`config.mk`:
```
export PLATFORM = ihp-sg13g2
export DESIGN_NAME = ps2_line_assembler
export DESIGN_NICKNAME = d
export VERILOG_FILES = /design/src/rtl/ps2_line_assembler.sv
export SDC_FILE = /design/constraint.sdc
export NUM_CORES = 1
export LEC_CHECK = 0
export BUFFER_PORTS_ARGS = -buffer_cell sg13g2_buf_2
export CORE_MARGIN = 25
export CORE_UTILIZATION = 50
export CTS_CLUSTER_DIAMETER = 30
export DETAILED_ROUTE_END_ITERATION = 10
export PLACE_DENSITY = 0.86
export SKIP_CTS_REPAIR_TIMING = 1
export SYNTH_ARGS = -nofsm -noshare
export SYNTH_HDL_FRONTEND = slang
export SYNTH_SLANG_ARGS = --single-unit
```
`constraint.sdc`:
```
create_clock -name clock -period 2.1 [get_ports clock]
set_input_delay 0.21 -clock clock [delete_from_list [all_inputs] [get_ports clock]]
set_output_delay 0.21 -clock clock [all_outputs]
set_load 0.01 [all_outputs]
```
`src/rtl/ps2_line_assembler.sv`:
```
// rtl/ps2_line_assembler.sv - double-buffered PS2 line assembler with backspace and overflow/drop reporting
module ps2_line_assembler #(
    parameter int                MAX_CHARS  = 32,
    parameter int                CHAR_W     = 8,
    parameter int                LINE_W     = MAX_CHARS * CHAR_W,
    parameter int                LEN_W      = $clog2(MAX_CHARS + 1),
    parameter logic [CHAR_W-1:0] ENTER_CODE = 8'h0D,
    parameter logic [CHAR_W-1:0] BKSP_CODE  = 8'h08
) (
    input  logic              clock,
    input  logic              resetn,
    input  logic [CHAR_W-1:0] input_character,
    input  logic              input_made,
    input  logic              line_ack,
    output logic [LINE_W-1:0] line_content,
    output logic [LEN_W-1:0]  line_length,
    output logic              line_ready,
    output logic [LINE_W-1:0] edit_content,
    output logic [LEN_W-1:0]  edit_length,
    output logic              overflow,
    output logic [7:0]        dropped_count
);

    typedef enum logic {
        EDIT  = 1'b0,
        READY = 1'b1
    } state_t;

    state_t              state_q, state_d;
    logic                made_q;
    logic [LINE_W-1:0]   edit_buf_q, edit_buf_d;
    logic [LEN_W-1:0]    edit_len_q, edit_len_d;
    logic [LINE_W-1:0]   line_buf_q, line_buf_d;
    logic [LEN_W-1:0]    line_len_q, line_len_d;
    logic                overflow_q, overflow_d;
    logic [7:0]          dropped_q, dropped_d;

    logic                strobe;
    logic                is_enter;
    logic                is_bksp;
    logic                commit;

    // State, buffers and the input_made edge detector; reset discards any unacked line
    always_ff @(posedge clock) begin
        if (!resetn) begin
            state_q    <= EDIT;
            made_q     <= 1'b0;
            edit_buf_q <= '0;
            edit_len_q <= '0;
            line_buf_q <= '0;
            line_len_q <= '0;
            overflow_q <= 1'b0;
            dropped_q  <= '0;
        end else begin
            state_q    <= state_d;
            made_q     <= input_made;
            edit_buf_q <= edit_buf_d;
            edit_len_q <= edit_len_d;
            line_buf_q <= line_buf_d;
            line_len_q <= line_len_d;
            overflow_q <= overflow_d;
            dropped_q  <= dropped_d;
        end
    end

    // Decode one character per rising strobe edge and work out the next buffer/FSM state
    always_comb begin
        state_d    = state_q;
        edit_buf_d = edit_buf_q;
        edit_len_d = edit_len_q;
        line_buf_d = line_buf_q;
        line_len_d = line_len_q;
        overflow_d = overflow_q;
        dropped_d  = dropped_q;
        commit     = 1'b0;

        strobe   = input_made && !made_q;
        is_enter = (input_character == ENTER_CODE);
        is_bksp  = (input_character == BKSP_CODE);

        if (strobe) begin
            if (is_enter) begin
                // Empty lines are never committed nor counted as drops
                if (edit_len_q != '0) begin
                    // An ack arriving with the Enter frees the committed slot in time
                    if (state_q == EDIT || line_ack) begin
                        commit = 1'b1;
                    end else if (dropped_q != 8'hFF) begin
                        dropped_d = dropped_q + 8'd1;
                    end
                end
            end else if (is_bksp) begin
                if (edit_len_q != '0) begin
                    edit_len_d = edit_len_q - LEN_W'(1);
                    for (int i = 0; i < MAX_CHARS; i++) begin
                        if (LEN_W'(i) == edit_len_q - LEN_W'(1)) begin
                            edit_buf_d[i*CHAR_W +: CHAR_W] = '0;
                        end
                    end
                end
            end else begin
                if (edit_len_q == LEN_W'(MAX_CHARS)) begin
                    overflow_d = 1'b1;
                end else begin
                    edit_len_d = edit_len_q + LEN_W'(1);
                    for (int i = 0; i < MAX_CHARS; i++) begin
                        if (LEN_W'(i) == edit_len_q) begin
                            edit_buf_d[i*CHAR_W +: CHAR_W] = input_character;
                        end
                    end
                end
            end
        end

        if (commit) begin
            line_buf_d = edit_buf_q;
            line_len_d = edit_len_q;
            edit_buf_d = '0;
            edit_len_d = '0;
            overflow_d = 1'b0;
            state_d    = READY;
        end else if (state_q == READY && line_ack) begin
            // Committed line stays visible after the ack; only the ready flag drops
            state_d = EDIT;
        end
    end

    assign line_content  = line_buf_q;
    assign line_length   = line_len_q;
    assign line_ready    = (state_q == READY);
    assign edit_content  = edit_buf_q;
    assign edit_length   = edit_len_q;
    assign overflow      = overflow_q;
    assign dropped_count = dropped_q;

endmodule

```
==> impl_metrics.ini <==
[timing]
drv_fanout = 1
setup_skew_ps = 32.25
worst_rel_slew_slack_pct = 73.47
worst-slew-pin-transition_ps = 665.3
drv_slew = 0
total_negative_slack_ps = 0
timing.final.crit_period_ps = 2019
unrepaired_setup_endpoints_after_global_routing = true
setup-violations-final = 0
hold_viol = 0
final_min_period_over_clock_period_pct = 96.12
max_freq_ghz = 0.4954

[pwr]
peak_supply_drop_uv = 10470
total_leakage_power_nw = 2107
total_power_mw = 34.53
cell_area_power_density_nw_per_um2 = 543.0

[route]
num_vias = 20161
post_drt_wl_per_cell_um = 34.16
number_of_violations_reported_at_the_end_of_detailed_routing_iteration_0 = 1488
viasPerCell = 5.552
drc_errors = 0
drt_pass1_iterations = 5
drtAntennaViolNets = 0
wirelength_mm = 124.0

[hold_path]
min_path_cells = 3
hold_end = edit_content[248]$_SDFFE_PP0P_
worst_hold_startpoint = input_character[0]
worst_hold_path_type = primary input to register

[placement]
dp_hpwl_mm = 87.43
gp_routability_congestion = 0.5941
buffer_ports.inserted = 545

[floorplanning]
coreArea_um2 = 87180
floorplan.die.height_um = 346.6
tapcell.inserted = 0
ioPinCount = 546
std_cell_rows = 78
floorplan.die.width_um = 346.6
design.die.area_um2 = 120100
start_util_pct = 50.44

[clocking]
cts_max_level = 5
cts_max_path_buffers = 4
clk_pin_slew_ps = 20
cts_tree = built
clk_latency_ps = 410
cts-buffers-inserted = 190
clock_tree.root_cell = sg13g2_buf_16
clock_sink_count = 535

[job]
cap_violations = 0

[cells_and_area]
drive_gt1_share_pct = 25.34
num_antenna_cells = 0
leading_cell_type_in_the_layout_fill_and_taps_excluded = sg13g2_buf_2
final_core_occ_pct = 72.96
footprint_of_the_multi_input_gates_um2 = 15810
layout.nets = 3537
syn_to_final_growth_pct = 44.63
sequential_cell_area_um2 = 26210
most-common-layout-cells = 589 x sg13g2_buf_2, 535 x sg13g2_dfrbpq_1, 535 x sg13g2_tiehi, 333 x sg13g2_and2_1, 328 x sg13g2_mux2_1
fillCellCount = 3306

[grt]
aggregate_global_routing_overflow = 0
first_global_vias = 20353
wire_length_of_the_first_global_routing_pass_mm = 175.1
largest_net_degree_at_the_start_of_global_routing = 17
grt_antenna_before_repair = 0
groute.usage.overall_pct = 12.92

[worst_setup_path]
path_max_fanout = 8
worst_setup_path_end_kind = register
timing.reg2reg.worst_path_depth = 10
worstSetupPathType = register to register
critical_path.reg2reg.endpoint = line_content[26]$_SDFFE_PN0P_
arrival_ps = 2300
r2r_setup_slack_ps = 80
crit_path_start_kind = register
worst_setup_path_startpoint = edit_length[0]$_SDFFE_PP0P_
r2r-start = edit_length[0]$_SDFFE_PP0P_
cp_data_required_time_ps = 2390

[synth]
synth_compound_gate_area_share_pct = 4.848
post_synth_mux_area_share_pct = 13.57
post_synth_main_area_contributors = sg13g2_dfrbpq_1 60%, sg13g2_mux2_1 14%, sg13g2_and2_1 6.9%
syn_area_per_cell_um2 = 20.25
synth.yosys.seq_area_share_pct = 59.60
synth_simple_gate_area_share_pct = 17.04
synth_largest_type_area_fraction_pct = 59.60
synth_comb_area_leader = simple AND/OR/NAND/NOR gates
synthCells = 2172
cell_taking_the_most_area_after_synthesis = sg13g2_dfrbpq_1
synthDistinctLibCells = 32
post_synth_xor_area_fraction_pct = 0.4951
synth-seq-cells = 535
yosysWarnings = 1
syn_area_um2 = 43980

[status]
outcome = finished with violations
failed_checks = max-fanout violations
## final cells by class
cell class                 count  share of cell area (%)
multi-input combinational   1409                   24.86
timing repair buffer         845                   11.62
sequential                   535                   41.21
inverter                       9                 0.07702
tie                          535                   6.105
clock buffer                 223                   15.29
clock inverter                75                  0.8359
## flip-flops by register name (all words and copies together), names as in the netlist
| register | cells |
|---|---|
| edit_content | 256 |
| line_content | 256 |
| dropped_count | 8 |
| edit_length | 6 |
| line_length | 6 |
| line_ready | 1 |
| made_q | 1 |
| overflow | 1 |
## stage by stage
stage	cell area [um^2]	setup WS (ps)	std cells	hold WS [ps]
2_1_floorplan	47850	410.0	2706	286.9
3_3_place_gp	53260	139.0	3327	273.2
3_5_place_dp	53270	113.4	3328	274.6
4_1_cts	63520	120.9	3626	-63.77
5_1_grt	63600	-7.634	3631	44.34
6_report	63600	81.40	3631	81.13
## report_power, final
part	switching, mW	internal, mW
clock network	5.18	14.9
registers	0.0136	13.8
logic	0.433	0.119
total	5.62	28.9
## synthesized netlist by cell type (all sizes together)
library cell	instances
a21oi	183
nand3	37
dfrbpq	535
or4	12
a221oi	8
mux2	329
or2	11
nor2b	5
nor2	27
a21o	3
nand2b	143
and4	1
nand4	7
o21ai	20
tiehi	1
a22oi	1
nor3	13
nand2	230
nor4	24
or3	5
and2	333
xnor2	15
nand3b	2
buf	218
inv	9
## kinds of logic (layout without fill, tap and decap cells)
family          after synthesis  in the layout
simple gates                850            850
flops                       535            535
mux                         329            329
buf+inv                     227           1152
compound gates              215            215
xor+xnor                     15             15
other cells                   1            535
## critical path, cell delays in order, from the launching register on
cell and delay (ps):
sg13g2_dfrbpq_1 220, sg13g2_nor4_1 220, sg13g2_buf_1 190, sg13g2_nand2_1 140, sg13g2_nand4_1 100, sg13g2_buf_1 160, sg13g2_buf_1 120, sg13g2_buf_1 200
sg13g2_buf_1 260, sg13g2_mux2_1 210, sg13g2_and2_1 90
## worst max path at each step
stage | end | slack, ps | cells past startpoint
finish | line_content[26]$_SDFFE_PN0P_ | 80 | 10
CTS | line_content[118]$_SDFFE_PN0P_ | 120 | 10
detailed placement | edit_content[140]$_SDFFE_PP0P_ | 110 | 10
global placement | edit_content[134]$_SDFFE_PP0P_ | 140 | 9
global route | line_content[72]$_SDFFE_PN0P_ | -8 | 10
floorplan | edit_content[110]$_SDFFE_PP0P_ | 410 | 12
## routing by layer
metal	routed length (um)	track usage, %
Metal5	10	0
Metal2	64810	31.93
Metal4	6121	0.7977
Metal3	53090	20.17
No activity file was read; power rests on OpenSTA's default activity.
